===== config.mk =====
export PLATFORM = ihp-sg13g2
export DESIGN_NAME = dmem_arbiter
export DESIGN_NICKNAME = d
export VERILOG_FILES = /design/src/rtl/dmem_arb_pkg.sv /design/src/rtl/rr_pick2.sv /design/src/rtl/dmem_arbiter.sv
export SDC_FILE = /design/constraint.sdc
export NUM_CORES = 1
export LEC_CHECK = 0
export ABC_AREA = 1
export BUFFER_PORTS_ARGS = -buffer_cell sg13g2_buf_2
export CAP_MARGIN = 20
export CORE_ASPECT_RATIO = 0.75
export CORE_MARGIN = 20
export CORE_UTILIZATION = 46
export CTS_BUF_LIST = sg13g2_buf_4
export DETAILED_ROUTE_END_ITERATION = 8
export GPL_TIMING_DRIVEN = 0
export PLACE_DENSITY = 0.85
export SLEW_MARGIN = 10
export SYNTH_ARGS = -nofsm -noshare
export SYNTH_HDL_FRONTEND = slang
export SYNTH_SLANG_ARGS = --single-unit

===== constraint.sdc =====
create_clock -name clk -period 0.8 [get_ports clk]
set_input_delay 0.08 -clock clk [delete_from_list [all_inputs] [get_ports clk]]
set_output_delay 0.08 -clock clk [all_outputs]
set_load 0.05 [all_outputs]

===== src/rtl/dmem_arb_pkg.sv =====
// Shared types for the data-memory port arbiter.
package dmem_arb_pkg;

    // Width of the access-register fields; the arbiter's ADDR_W/DATA_W
    // must not exceed these.
    localparam int ARB_ADDR_W = 32;
    localparam int ARB_DATA_W = 32;

    typedef enum logic [1:0] {
        IDLE  = 2'd0,
        ISSUE = 2'd1,
        RESP  = 2'd2
    } arb_state_e;

    typedef enum logic {
        MST_CPU = 1'b0,
        MST_AUX = 1'b1
    } master_e;

    // One memory access captured at grant time.
    typedef struct packed {
        logic                  we;
        logic [ARB_ADDR_W-1:0] addr;
        logic [ARB_DATA_W-1:0] wdata;
        logic [2:0]            funct3;
    } mem_req_t;

endpackage


===== src/rtl/rr_pick2.sv =====
// Two-way round-robin selector: on a tie the master not granted last wins.
module rr_pick2 (
    input  logic [1:0] req,
    input  logic       last_grant,
    output logic       grant_valid,
    output logic       grant_id
);

    // Pick the lone requester, or alternate against last_grant on a tie.
    always_comb begin
        grant_valid = |req;
        grant_id    = 1'b0;
        case (req)
            2'b01:   grant_id = 1'b0;
            2'b10:   grant_id = 1'b1;
            2'b11:   grant_id = ~last_grant;
            default: grant_id = 1'b0;
        endcase
    end

endmodule


===== src/rtl/dmem_arbiter.sv =====
// Shares the single synchronous-read data-memory port between the CPU
// load/store path and an auxiliary master. Each access runs
// IDLE -> ISSUE (address/write presented) -> RESP (read data back, ack).
module dmem_arbiter
    import dmem_arb_pkg::*;
#(
    parameter int ADDR_W = 32,
    parameter int DATA_W = 32
) (
    input  logic              clk,
    input  logic              reset,
    input  logic              cpu_req,
    input  logic              cpu_we,
    input  logic [ADDR_W-1:0] cpu_addr,
    input  logic [DATA_W-1:0] cpu_wdata,
    input  logic [2:0]        cpu_funct3,
    output logic              cpu_ack,
    output logic [DATA_W-1:0] cpu_rdata,
    input  logic              aux_req,
    input  logic              aux_we,
    input  logic [ADDR_W-1:0] aux_addr,
    input  logic [DATA_W-1:0] aux_wdata,
    input  logic [2:0]        aux_funct3,
    output logic              aux_ack,
    output logic [DATA_W-1:0] aux_rdata,
    output logic              mem_wren,
    output logic [ADDR_W-1:0] mem_addr,
    output logic [DATA_W-1:0] mem_wdata,
    output logic [2:0]        mem_funct3,
    input  logic [DATA_W-1:0] mem_rdata,
    output logic              busy,
    output logic              owner
);

    arb_state_e state_q, state_d;
    master_e    owner_q, owner_d;
    master_e    last_grant_q, last_grant_d;
    mem_req_t   acc_q, acc_d;

    logic       grant_valid;
    logic       grant_id;

    logic [1:0]        ack_bus;
    logic [DATA_W-1:0] rdata_bus [2];

    rr_pick2 u_pick (
        .req         ({aux_req, cpu_req}),
        .last_grant  (last_grant_q),
        .grant_valid (grant_valid),
        .grant_id    (grant_id)
    );

    // Next-state logic: grant and latch in IDLE, sequence ISSUE/RESP.
    always_comb begin
        state_d      = state_q;
        owner_d      = owner_q;
        last_grant_d = last_grant_q;
        acc_d        = acc_q;
        case (state_q)
            IDLE: begin
                if (grant_valid) begin
                    acc_d.we     = grant_id ? aux_we : cpu_we;
                    acc_d.addr   = ARB_ADDR_W'(grant_id ? aux_addr : cpu_addr);
                    acc_d.wdata  = ARB_DATA_W'(grant_id ? aux_wdata : cpu_wdata);
                    acc_d.funct3 = grant_id ? aux_funct3 : cpu_funct3;
                    owner_d      = master_e'(grant_id);
                    state_d      = ISSUE;
                end
            end
            ISSUE: state_d = RESP;
            RESP: begin
                last_grant_d = owner_q;
                state_d      = IDLE;
            end
            default: state_d = IDLE;
        endcase
    end

    // Arbiter state, owner, round-robin history and access register.
    always_ff @(posedge clk or negedge reset) begin
        if (!reset) begin
            state_q      <= IDLE;
            owner_q      <= MST_CPU;
            last_grant_q <= MST_AUX;
            acc_q        <= '0;
        end else begin
            state_q      <= state_d;
            owner_q      <= owner_d;
            last_grant_q <= last_grant_d;
            acc_q        <= acc_d;
        end
    end

    // Per-master ack decode and load-data register with same-cycle bypass.
    for (genvar gi = 0; gi < 2; gi++) begin : g_mst
        logic [DATA_W-1:0] rdata_q, rdata_d;
        logic              is_owner;

        assign is_owner    = (owner_q == ((gi == 0) ? MST_CPU : MST_AUX));
        assign ack_bus[gi] = (state_q == RESP) && is_owner;

        // Capture memory data on the owner's load response, else hold.
        always_comb begin
            rdata_d = rdata_q;
            if (ack_bus[gi] && !acc_q.we) begin
                rdata_d = mem_rdata;
            end
        end

        // Load-data holding register.
        always_ff @(posedge clk or negedge reset) begin
            if (!reset) begin
                rdata_q <= '0;
            end else begin
                rdata_q <= rdata_d;
            end
        end

        assign rdata_bus[gi] = rdata_d;
    end

    assign cpu_ack    = ack_bus[0];
    assign aux_ack    = ack_bus[1];
    assign cpu_rdata  = rdata_bus[0];
    assign aux_rdata  = rdata_bus[1];

    // Write enable only in ISSUE, so a reset there removes it at once.
    assign mem_wren   = (state_q == ISSUE) && acc_q.we;
    assign mem_addr   = acc_q.addr[ADDR_W-1:0];
    assign mem_wdata  = acc_q.wdata[DATA_W-1:0];
    assign mem_funct3 = acc_q.funct3;
    assign busy       = (state_q != IDLE);
    assign owner      = owner_q;

endmodule


# Yosys cells after proc, flatten, opt, wreduce, memory -nomap -nowiden
# Index checks and enable logic that the tools add are counted.
[totals]
ff_bits = 136
latchBits = 0
ram_bits = 0
romBits = 0
inputBits = 172
elab_cells = 35
mem_count = 0
[op_classes]
add_sub_neg = 0
mul = 0
div = 0
n_lt_le_gt_ge = 0
n_eq_ne = 5
shifts = 0
mux = 9
bitwise_logic = 2
reduce_logical = 10
[ops]
columns = ["operator", "count"]
rows = [
  ["2-to-1 mux 32 bit", 4],
  ["== test 2 bit, second input constant", 3],
  ["logical AND 1 bit", 5],
  ["one-hot mux 2 bit (2 select lines)", 1],
  ["2-to-1 mux 3 bit", 1],
  ["== test 2 x 1 -> 1 bit, second input constant", 1],
  ["logical NOT 2 bit", 1],
  ["2-to-1 mux 2 bit", 1],
  ["inequality test 2 bit, second input constant", 1],
  ["inverter 1 bit", 2],
  ["one-hot mux 1 bit (2 select lines)", 1],
  ["AND reduction 2 bit", 1],
  ["nonzero test 2 bit", 1],
  ["OR reduction 2 bit", 1],
  ["logical NOT 1 bit", 1],
  ["2-to-1 mux 1 bit", 1],
]

# Logic depth before layout (Yosys ltp)
# Gate-level depths: netlist (run 1).
[depth]
word_depth = 4
ltp_mapped = 10

# Cells and area by module
# Synthesis (run 1) repeated with hierarchy kept, for this count alone.
[hier_totals]
hier_cells = 881
hier_area_um2 = 12524.8
[by_module_without_submodules]
columns = ["module", "n_inst", "cells_per_inst", "area_each_um2", "seq_area_each_um2"]
rows = [
  ["dmem_arbiter", 1, 878, 12490.3, 6662.5],
  ["rr_pick2", 1, 3, 34.5, 0.0],
]

# Worst setup path before layout (run 1)
# OpenSTA, ideal clock, no wires.
[synth_timing]
kind = "reg-to-reg"
startpoint = "register owner_q, in the netlist owner"
endpoint = "register g_mst[0].rdata_q[10]"
setup_ns = 0.280
arrival_ns = 1.406
slack_ns = -0.885
stages_incl_launch_ff = 6
path_buffers = 2
period_less_slack_ns = 1.685
cell_sequence = "dfrbpq_1 > nor3_2 > nand2_2 > buf_4 > buf_8 > o21ai_1"
[synth_between]
elab_chain_len = 4
[synth_lines]
columns = ["item", "line_no", "source"]
rows = [
  ["from (decl)", "dmem_arbiter.sv:36", "master_e owner_q, owner_d;"],
  ["from (signal assigned)", "dmem_arbiter.sv:88", "owner_q <= owner_d;"],
  ["inverter 1 bit", "dmem_arbiter.sv:99", "assign is_owner = (owner_q == ((gi == 0) ? MST_CPU : MST_AUX));"],
  ["logical AND 1 bit", "dmem_arbiter.sv:100", "assign ack_bus[gi] = (state_q == RESP) && is_owner;"],
  ["via cpu_ack", "dmem_arbiter.sv:17", "output logic cpu_ack,"],
  ["logical AND 1 bit", "dmem_arbiter.sv:105", "if (ack_bus[gi] && !acc_q.we) begin"],
  ["2-to-1 mux 32 bit", "dmem_arbiter.sv:105", ""],
  ["via cpu_rdata[10]", "dmem_arbiter.sv:18", "output logic [DATA_W-1:0] cpu_rdata,"],
  ["to (signal assigned)", "dmem_arbiter.sv:115", "rdata_q <= rdata_d;"],
  ["to (decl)", "dmem_arbiter.sv:96", "logic [DATA_W-1:0] rdata_q, rdata_d;"],
]
# The timed path passes the listed nets, and every way through them passes these cells.
# A chain may end at the register's enable or synchronous reset.

# Worst setup path in the final report (run 1)
[layout_timing]
startpoint = "register state_q[1]"
endpoint = "output aux_rdata[27]"
[layout_between]
elab_chain_len = 4
[layout_lines]
columns = ["item", "line_no", "source"]
rows = [
  ["from (decl)", "dmem_arbiter.sv:35", "arb_state_e state_q, state_d;"],
  ["from (signal assigned)", "dmem_arbiter.sv:87", "state_q <= state_d;"],
  ["== test 2 bit", "dmem_arbiter.sv:100", ""],
  ["logical AND 1 bit", "dmem_arbiter.sv:100", ""],
  ["logical AND 1 bit", "dmem_arbiter.sv:105", ""],
  ["2-to-1 mux 32 bit", "dmem_arbiter.sv:105", ""],
  ["to (decl)", "dmem_arbiter.sv:25", "output logic [DATA_W-1:0] aux_rdata,"],
]
# Every way passes these cells.

==> flow_summary.toml, run 1 <==
[status]
status = "complete, but fails checks"
violations = "hold timing, fanout limit, setup timing"

[setup_path]
end_kind = "output pin"
path_class = "reg2out"
critPathSlowestCell = "dfrbpq_2"
cp_data_required_time_ns = 0.72
crit_path_max_fanout = 7
path_cells = "inv_4, nor2_2, nand3_1, buf_4, buf_16, buf_16, buf_16, buf_1, o21ai_1, buf_4"
arrival_ns = 1.56
worstSetupStartpoint = "state_q[1]"
path_common_cell = "buf_16"
max_stage_delay_ns = 0.21
reg2reg_from = "state_q[1]"
cp-start-kind = "flop"

[min_path]
worstHoldPathType = "in2reg"
worstHoldStart = "mem_rdata[30]"

[placed_design]
place_ws_ns = -1.289
gp_congestion = 0.6164
detailed_place_hpwl_um = 29510
io_buffers = 306

[routing]
firstDrtPassIters = 5
metal4WireLength_um = 11040
vias = 10540
detail-route-antenna-nets = 0
wl_metal2_um = 31310
drt_iter0_drc = 1407
wl_per_cell_um = 40.38
viasPerCell = 6.420
metal3_length_um = 23720
finalWirelength_um = 66300
remaining_drc_errors = 0
highest_layer = "Metal5"

[pwr]
p_per_area_nw_per_um2 = 2011
power_w = 0.05214
irDropWorstVdd_mv = 42.74
leakage_nw = 511.3

[logic_synthesis]
yosys_warnings = 1
synth_fp_nets = 1085
synth_seq_cells = 136
syn_avg_cell_area_um2 = 14.21
yosys.area.top_type = "dfrbpq_1"
netlist_area_um2 = 12970
yosys-top-cells-area = "dfrbpq_1, nand2_1, nand3_1"
yosysUniqueCellTypes = 20
netlist_instances = 913
ys_seq_area_share_pct = 51.36
yosysTopAreaCellShare_pct = 51.36

[global_route]
grt_max_degree = 17
grt_overflow_total = 0
antenna_found_initial = 0
grt_pass1_wl_um = 71840
grtUsageTotal_pct = 14.88
grt_pass1_vias = 8942

[final_layout]
fin_util_pct = 95.83
diodes = 0
syn_to_final_growth_pct = 99.87
layout.nets = 1806
multi_input_area_um2 = 4345
ff_latch_area_um2 = 6789
layout-drive-gt1-share_pct = 46.35
nFillCells = 376

[die]
core_um2 = 27050
taps = 0
die-width_um = 233.9
rows = 37
die_area_um2 = 43370
initial_core_util_pct = 47.94
ios = 308
die_h_um = 185.4

[sta]
fmax_ghz = 0.6082
finalClockSkew_ns = 0.02333
worstMarginPinSlew_ns = 0.2977
drv_slew = 0
period_share_pct = 205.5
max_slew_margin_pct = 88.13
fin_ws_ns = -0.8441
rsz0062_at_grt = "true"
tns_ns = -98.52
hold_viol = 14
drv_fanout = 1
whs_ns = -0.06195
setup_viol = 276
period_needed_ns = 1.644

[clock_tree]
clkLatencyLatePin_ns = 0.40
cts_made_buffers = 49
clkTransAtPathRegs_ns = 0.04
cts_tree = "done"
clock_path_buffers = 3
htree_levels = 5
cts_sinks = 136
cts_root_buf = "buf_4"

[job]
cap_violations = 0
==> worst max-delay path, delay by kind of cell (launching register included) <==
| family | cells | cell delay (ns) |
|---|---|---|
| and+or+nand+nor | 2 | 0.15 |
| buffers and inverters | 7 | 0.66 |
| AOI/OAI and AO/OA | 1 | 0.16 |
| DFF | 1 | 0.21 |
==> area by class of cell <==
class | count | share of cell area (%)
multi-input combinational | 483 | 16.76
timing repair buffer | 675 | 40.69
clock inverter | 10 | 0.2100
buffer | 115 | 9.602
inverter | 174 | 3.807
clock buffer | 49 | 2.743
sequential | 136 | 26.19
==> cells in the mapped netlist, drive strengths merged <==
library cell  instances
and2                  1
nor3                  2
nand3               137
o21ai                65
dfrbpq              136
inv                 174
nand2               272
nor2                  5
a21oi                 1
buf                 120
==> cell usage in the layout, fill, tap and decap left out, drive strengths merged <==
cell type	Yosys	layout
nor3	2	2
inv	174	184
a21oi	1	1
nand2	272	272
dlygate4sd3	0	128
o21ai	65	65
nand3	137	137
dfrbpq	136	136
nor2	5	5
and2	1	1
buf	120	711
==> flip-flops by register name, summed over array words and instances, names as in the netlist <==
name           cells
acc_q              1
owner              1
mem_wdata         32
mem_funct3         3
g_mst.rdata_q     64
last_grant_q       1
mem_addr          32
state_q            2
==> cells by family (layout without fill, tap and decap cells) <==
family | count (synthesis) | after routing | synth area share [%]
buffers and inverters | 294 | 1023 | 18.20
AOI/OAI and AO/OA | 66 | 66 | 4.616
and+or+nand+nor | 417 | 417 | 25.82
DFF | 136 | 136 | 51.36
==> timing repair <==
item,4_1_cts,5_1_grt
setup endpoints to repair,294,305
hold endpoints to repair,126,44
pin swaps,88,59
hold buffers,124,4
resized for setup,250,419
setup buffers,104,125
==> path summary, 6_finish.rpt <==
path                                         to  slack, ns  depth (start not counted)
max                               aux_rdata[27]      -0.84                         10
min                        g_mst[1].rdata_q[30]      -0.06                          3
max reg2reg                g_mst[0].rdata_q[16]      -0.75                         15
min reg2reg                        mem_addr[17]       0.30                          2
max in group asynchronous          mem_addr[17]      -0.03                          4
min in group asynchronous         mem_wdata[29]       0.11                          2
==> where the power goes <==
group	internal, W	switching [W]
clock	0.00228	0.00225
combinational	0.0163	0.0156
sequential	0.0142	0.00148
total	0.0328	0.0194
==> per-layer routing <==
metal   global-route usage [%]  up-vias
Metal1                       -     4271
Metal2                   39.26     5102
Metal3                   20.38     1138
Metal4                   2.496       30
Metal5                       0        -
==> stage by stage <==
step | instance area [µm²] | instances
floorplan | 13700 | 913
global placement | 16480 | 1219
detailed placement | 17020 | 1293
CTS | 22450 | 1578
global route | 25930 | 1642
finish | 25930 | 1642
Power figures use the tool's default switching activity.
==> run 2: changes to the inputs <==
==> constraint.sdc (replaced) <==
create_clock -name clk -period 1.5 [get_ports clk]
set_input_delay 0.15 -clock clk [delete_from_list [all_inputs] [get_ports clk]]
set_output_delay 0.15 -clock clk [all_outputs]
set_load 0.05 [all_outputs]
==> run 2 against run 1 <==
Against the previous run: the run ends with fanout limit, setup timing unresolved; flip-flop and latch count is the same; register-to-register slack better by 0.63 ns; count of clock-buffer cells in the layout unchanged; combinational power fell by 68%; design area shrank 24%; critical path type unchanged.
==> flow_summary.toml, run 2 (same netlist as run 1, synthesis figures left out) <==
[final_layout]
layout.nets = 1648
largest_reg_flops = 64
nFillCells = 1210
fin_util_pct = 72.43
diodes = 0
top_register = "g_mst.rdata_q"
layout_common_cells = "buf_2, nand2_1, buf_1, inv_1, nand3_1"
stdcell_area_um2 = 19600
syn_to_final_growth_pct = 51.07
final_common_cell = "buf_2"
layout-drive-gt1-share_pct = 31.69

[sta]
period_needed_ns = 1.643
fin_ws_ns = -0.1426
setup_viol = 67
finalClockSkew_ns = 0.01895
period_share_pct = 109.5
worstMarginPinSlew_ns = 0.2763
drv_fanout = 1
drv_slew = 0
fmax_ghz = 0.6088
hold_viol = 0
max_slew_margin_pct = 88.98
rsz0062_at_grt = "true"

[die]
die-width_um = 233.9
die_area_um2 = 43370
initial_core_util_pct = 47.94
ios = 308
rows = 37
core_um2 = 27050
taps = 0
die_h_um = 185.4

[min_path]
worstHoldPathType = "in2reg"

[setup_path]
worstSetupStartpoint = "state_q[1]"
arrival_ns = 1.49
cp-start-kind = "flop"
path_class = "reg2out"
reg2reg_depth = 16
reg2reg_from = "state_q[1]"
cp-endpoint = "cpu_rdata[22]"
crit_path_max_fanout = 8
regToRegSetupSlack_ns = -0.12
end_kind = "output pin"
cp_data_required_time_ns = 1.35
reg2reg_to = "g_mst[0].rdata_q[2]"

[pwr]
p_per_area_nw_per_um2 = 1043
irDropWorstVdd_mv = 34.84
leakage_nw = 645.0
power_w = 0.02044

[clock_tree]
htree_levels = 5
clock_path_buffers = 3
cts_made_buffers = 49
cts_sinks = 136
cts_tree = "done"
clkTransAtPathRegs_ns = 0.04
cts_root_buf = "buf_4"
clkLatencyLatePin_ns = 0.38

[routing]
finalWirelength_um = 41520
viasPerCell = 5.330
wl_per_cell_um = 27.99
drt_iter0_drc = 478
vias = 7904
firstDrtPassIters = 5
remaining_drc_errors = 0
detail-route-antenna-nets = 0

[job]
cap_violations = 0

[global_route]
grt_pass1_wl_um = 58400
grt_pass1_vias = 7857
grt_overflow_total = 0
grt_max_degree = 17
grtUsageTotal_pct = 11.96
antenna_found_initial = 0

[placed_design]
place_ws_ns = -0.1900
detailed_place_hpwl_um = 29390
io_buffers = 306
dpl-instance-area_um2 = 16310
gp_congestion = 0.6043

[status]
violations = "fanout limit, setup timing"
status = "complete, but fails checks"
-- run 2: cell types whose count changed in the layout (fill, tap and decap cells not counted), moves of 21 or more --
| cell | previous run | this run |
|---|---|---|
| dlygate4sd3_1 | 128 | 37 |
| dfrbpq_1 | 66 | 133 |
| buf_16 | 91 | 23 |
| dfrbpq_2 | 70 | 3 |
| buf_1 | 152 | 210 |
| nand2_2 | 121 | 24 |
| nand2_1 | 151 | 248 |
| buf_8 | 105 | 24 |
| buf_2 | 242 | 263 |
-- run 2: worst max-delay path, stage by stage (launching register included) --
cell,delay (ns)
dfrbpq_2,0.20
inv_4,0.04
nor3_2,0.12
nand2_2,0.09
buf_8,0.09
buf_16,0.08
buf_16,0.08
buf_16,0.07
o21ai_1,0.16
buf_4,0.19
-- run 2: per-layer routing --
layer   share of wire [%]  wire length [µm]  global-route usage, %  up-vias
Metal1                  -                 -                      -     3945
Metal4                6.4              2643                  1.089        2
Metal5              0.036                15                      0        -
Metal2                 52             21700                  29.99     3637
Metal3                 41             17150                  18.28      320
-- run 2: cell type report --
type | instances | area, µm² | share of cell area (%)
inverters | 174 | 970.7 | 4.954
clock buffers | 49 | 711.2 | 3.630
plain buffers | 120 | 1608 | 8.204
flip-flops and latches | 136 | 6668 | 34.03
clock inverters | 9 | 48.99 | 0.2500
multi-input cells | 483 | 3984 | 20.33
repair buffers | 512 | 5605 | 28.60
-- run 2: how the worst min path moves through the flow --
stage                  start            end  slack, ns  depth (start not counted)
6_report       cpu_funct3[0]  mem_funct3[0]       0.01                          5
5_1_grt         cpu_addr[19]   mem_addr[19]     0.0006                          5
4_1_cts        cpu_funct3[0]  mem_funct3[0]     0.0003                          5
3_5_place_dp   mem_funct3[0]  mem_funct3[0]       0.28                          2
3_3_place_gp    mem_wdata[2]   mem_wdata[2]       0.28                          2
2_1_floorplan          reset      acc_q[67]       0.25                          0
-- run 2: power breakdown --
| part | switching, W | total, W | internal [W] |
|---|---|---|---|
| registers | 0.000473 | 0.00786 | 0.00738 |
| clock network | 0.00103 | 0.00224 | 0.00121 |
| logic | 0.00640 | 0.0103 | 0.00395 |
-- run 2: per-stage QoR --
step | instances | TNS [ns] | hold slack, ns
after floorplan | 913 | -2.902 | 0.2470
after global placement | 1219 | -74.54 | 0.2788
after detailed placement | 1292 | -5.117 | 0.2823
after CTS | 1431 | -2.135 | 0.0003151
after global routing | 1483 | -12.18 | 0.0005596
final | 1483 | -5.015 | 0.01488
-- run 2: what timing repair did --
item | CTS | global route
pin swaps | 24 | 36
gates cloned | 0 | 0
hold buffers | 27 | 10
resized for setup | 130 | 36
setup buffers | 54 | 50
endpoints found under the hold margin | 38 | 10
setup endpoints to repair | 81 | 82
==> run 3: changes to the inputs <==
--- a/config.mk
+++ b/config.mk
@@ -5,16 +5,16 @@
 export SDC_FILE = /design/constraint.sdc
 export NUM_CORES = 1
 export LEC_CHECK = 0
-export ABC_AREA = 1
+export ABC_AREA = 0
 export BUFFER_PORTS_ARGS = -buffer_cell sg13g2_buf_2
 export CAP_MARGIN = 20
 export CORE_ASPECT_RATIO = 0.75
-export CORE_MARGIN = 20
+export CORE_MARGIN = 25
 export CORE_UTILIZATION = 46
 export CTS_BUF_LIST = sg13g2_buf_4
 export DETAILED_ROUTE_END_ITERATION = 8
 export GPL_TIMING_DRIVEN = 0
-export PLACE_DENSITY = 0.85
+export PLACE_DENSITY = 0.86
 export SLEW_MARGIN = 10
 export SYNTH_ARGS = -nofsm -noshare
 export SYNTH_HDL_FRONTEND = slang
==> run 3 against run 2 <==
Against the previous run: the run still ends with fanout limit, setup timing unresolved; design area increased by 0.74%; hold slack improved by 0.056 ns; die area increased by 6.9%; non-clock buffer count increased by 47; routed wire length increased by 9.3%; clock power about the same; largest cell class unchanged; clock skew decreased by 0.0051 ns; combinational power about the same; synthesized cell count decreased by 24%; sequential power about the same; sequential share of layout area decreased by 0.27 points; register-to-register slack improved by 0.27 ns.
==> flow_summary.toml, run 3 <==
[logic_synthesis]
ys_seq_area_share_pct = 53.27
synth_seq_cells = 136
synth_commonest_cells = "dfrbpq_1, buf_1, inv_1, and2_1, o21ai_1"
syn_avg_cell_area_um2 = 18.00
netlist_instances = 695
yosysTopAreaCellShare_pct = 53.27
yosysUniqueCellTypes = 22
yosys.area.top_type = "dfrbpq_1"
yosys_warnings = 1
netlist_area_um2 = 12510
synth_fp_nets = 867
synth_top_flop_cell = "dfrbpq_1"
yosys-top-cells-area = "dfrbpq_1, mux2_1, a221oi_1"
synth_most_common_cell = "dfrbpq_1"

[pwr]
combPwrFrac_pct = 50.7
p_switching_w = 0.007755
p_per_area_nw_per_um2 = 1036
leakage_nw = 623.1
internal-power_w = 0.01270
power_w = 0.02046
p_clk_share_pct = 11.0
p_sw_share_pct = 37.91
seqPwrFrac_pct = 38.3
irDropWorstVdd_mv = 14.25

[routing]
viasPerCell = 6.076
drt_iter0_drc = 795
detail-route-antenna-nets = 0
wl_per_cell_um = 35.00
remaining_drc_errors = 0
finalWirelength_um = 45390
firstDrtPassIters = 7
vias = 7881

[sta]
finalClockSkew_ns = 0.01385
period_share_pct = 104.3
fin_ws_ns = -0.06486
worstMarginPinSlew_ns = 0.2642
fmax_ghz = 0.6390
hold_viol = 0
setup_viol = 55
drv_fanout = 1
period_needed_ns = 1.565
rsz0062_at_grt = "true"
max_slew_margin_pct = 89.46
drv_slew = 0

[job]
cap_violations = 0

[die]
ios = 308
die-width_um = 240.4
rows = 37
initial_core_util_pct = 47.17
core_um2 = 26520
taps = 0
die_h_um = 192.8
die_area_um2 = 46350

[global_route]
grt_pass1_wl_um = 63540
grt_overflow_total = 0
grt_pass1_vias = 7826
grtUsageTotal_pct = 12.34
grt_max_degree = 17
antenna_found_initial = 0

[final_layout]
largest_reg_flops = 64
layout.nets = 1463
top_register = "g_mst.rdata_q"
diodes = 0
stdcell_count = 1297
stdcell_area_um2 = 19740
multi_input_area_um2 = 4295
syn_to_final_growth_pct = 57.82
nFillCells = 1121
layout_common_cells = "buf_2, buf_1, dfrbpq_1, dlygate4sd3_1, buf_4"
final_common_cell = "buf_2"
ff_latch_area_um2 = 6664
layout-drive-gt1-share_pct = 32.54

[clock_tree]
cts_made_buffers = 49
clkTransAtPathRegs_ns = 0.04
htree_levels = 5
cts_sinks = 136
clkLatencyLatePin_ns = 0.39
cts_root_buf = "buf_4"
clock_path_buffers = 3
cts_tree = "done"

[placed_design]
dpl-instance-area_um2 = 15920
io_buffers = 306
placedCellCount = 1089
gp_congestion = 0.6121
detailed_place_hpwl_um = 31470

[setup_path]
path_class = "reg2out"
cp_data_required_time_ns = 1.35
arrival_ns = 1.41
end_kind = "output pin"
cp-start-kind = "flop"
crit_path_max_fanout = 5

[status]
status = "complete, but fails checks"
violations = "fanout limit, setup timing"

[min_path]
worstHoldPathType = "in2reg"
run 3: cell count changes in the layout (fill, tap and decap cells not counted), moves of 11 or more:
cell	change
mux2_1	+53
a22oi_1	+68
dlygate4sd3_1	+53
buf_1	+25
mux2_2	+11
a221oi_1	+68
buf_4	-44
and2_1	+68
nand3_1	-136
buf_16	-13
nand2_2	-24
inv_1	-99
buf_8	+24
nand2_1	-247
run 3: final cells by class:
type	count	share of cell area, %
inverter	74	2.086
multi-input combinational	351	21.76
buffer	134	6.324
timing repair buffer	545	32.25
clock buffer	49	3.603
clock inverter	8	0.2206
sequential	136	33.76
run 3: per-stage QoR:
| step | hold WS [ns] | utilization (%) | setup slack [ns] | TNS [ns] |
|---|---|---|---|---|
| after floorplan | 0.2470 | - | 0.1990 | 0 |
| after global placement | 0.2734 | 57.64 | -0.5459 | -69.37 |
| after detailed placement | 0.2862 | 60.05 | -0.1254 | -4.487 |
| after CTS | 0.003713 | 72.31 | -0.06443 | -2.416 |
| after global routing | 0.02655 | 74.44 | -0.1706 | -8.505 |
| final | 0.07065 | 74.44 | -0.06486 | -1.859 |
run 3: power by group through the flow:
stage	combinational (W)	sequential [W]	clock, W
final	0.0104	0.00784	0.00225
after global routing	0.0109	0.00794	0.00243
after CTS	0.00958	0.00778	0.00222
after detailed placement	0.00837	0.00782	0
after global placement	0.00802	0.00780	0
after floorplan	0.00567	0.00769	0
run 3: cells by family (layout without fill, tap and decap cells):
logic type,count (synthesis),count (layout),share of synthesized area (%)
multiplexers,64,64,9.343
AO/OA/AOI/OAI,206,206,18.87
flip-flops,136,136,53.27
buffers and inverters,208,810,12.54
AND/OR/NAND/NOR,81,81,5.977
run 3: final timing paths:
kind	slack [ns]	depth (start not counted)	endpoint	start
max in group asynchronous	0.63	5	g_mst[0].rdata_q[16]	reset
max	-0.06	7	cpu_rdata[16]	state_q[0]
min in group asynchronous	0.30	3	g_mst[1].rdata_q[22]	reset
max reg2reg	0.15	9	mem_addr[14]	state_q[0]
min reg2reg	0.30	2	mem_wdata[23]	mem_wdata[23]
min	0.07	3	g_mst[1].rdata_q[9]	mem_rdata[9]
run 3: what timing repair did:
action                     in CTS  in global routing
setup buffers                  28                 33
resized for setup             109                 47
setup endpoints to repair      65                 80
hold buffers                   89                  1
hold endpoints to repair      106                  1
pin swaps                       2                  2
gates cloned                    0                  0
run 3: worst max-delay path, cell delays in order (launching register included):
cell and delay, ns:
dfrbpq_2 0.19, nand2b_2 0.13, nor3_2 0.12, buf_8 0.13, buf_16 0.08, buf_2 0.07
mux2_1 0.20, buf_8 0.11
run 3: metal layers:
layer   routed length [µm]  vias to the layer above  global-route usage (%)
Metal1                   -                     3718                       -
Metal3               18680                      346                   18.36
Metal4                2484                        2                  0.9167
Metal5                   4                        -                       0
Metal2               24220                     3815                   31.79
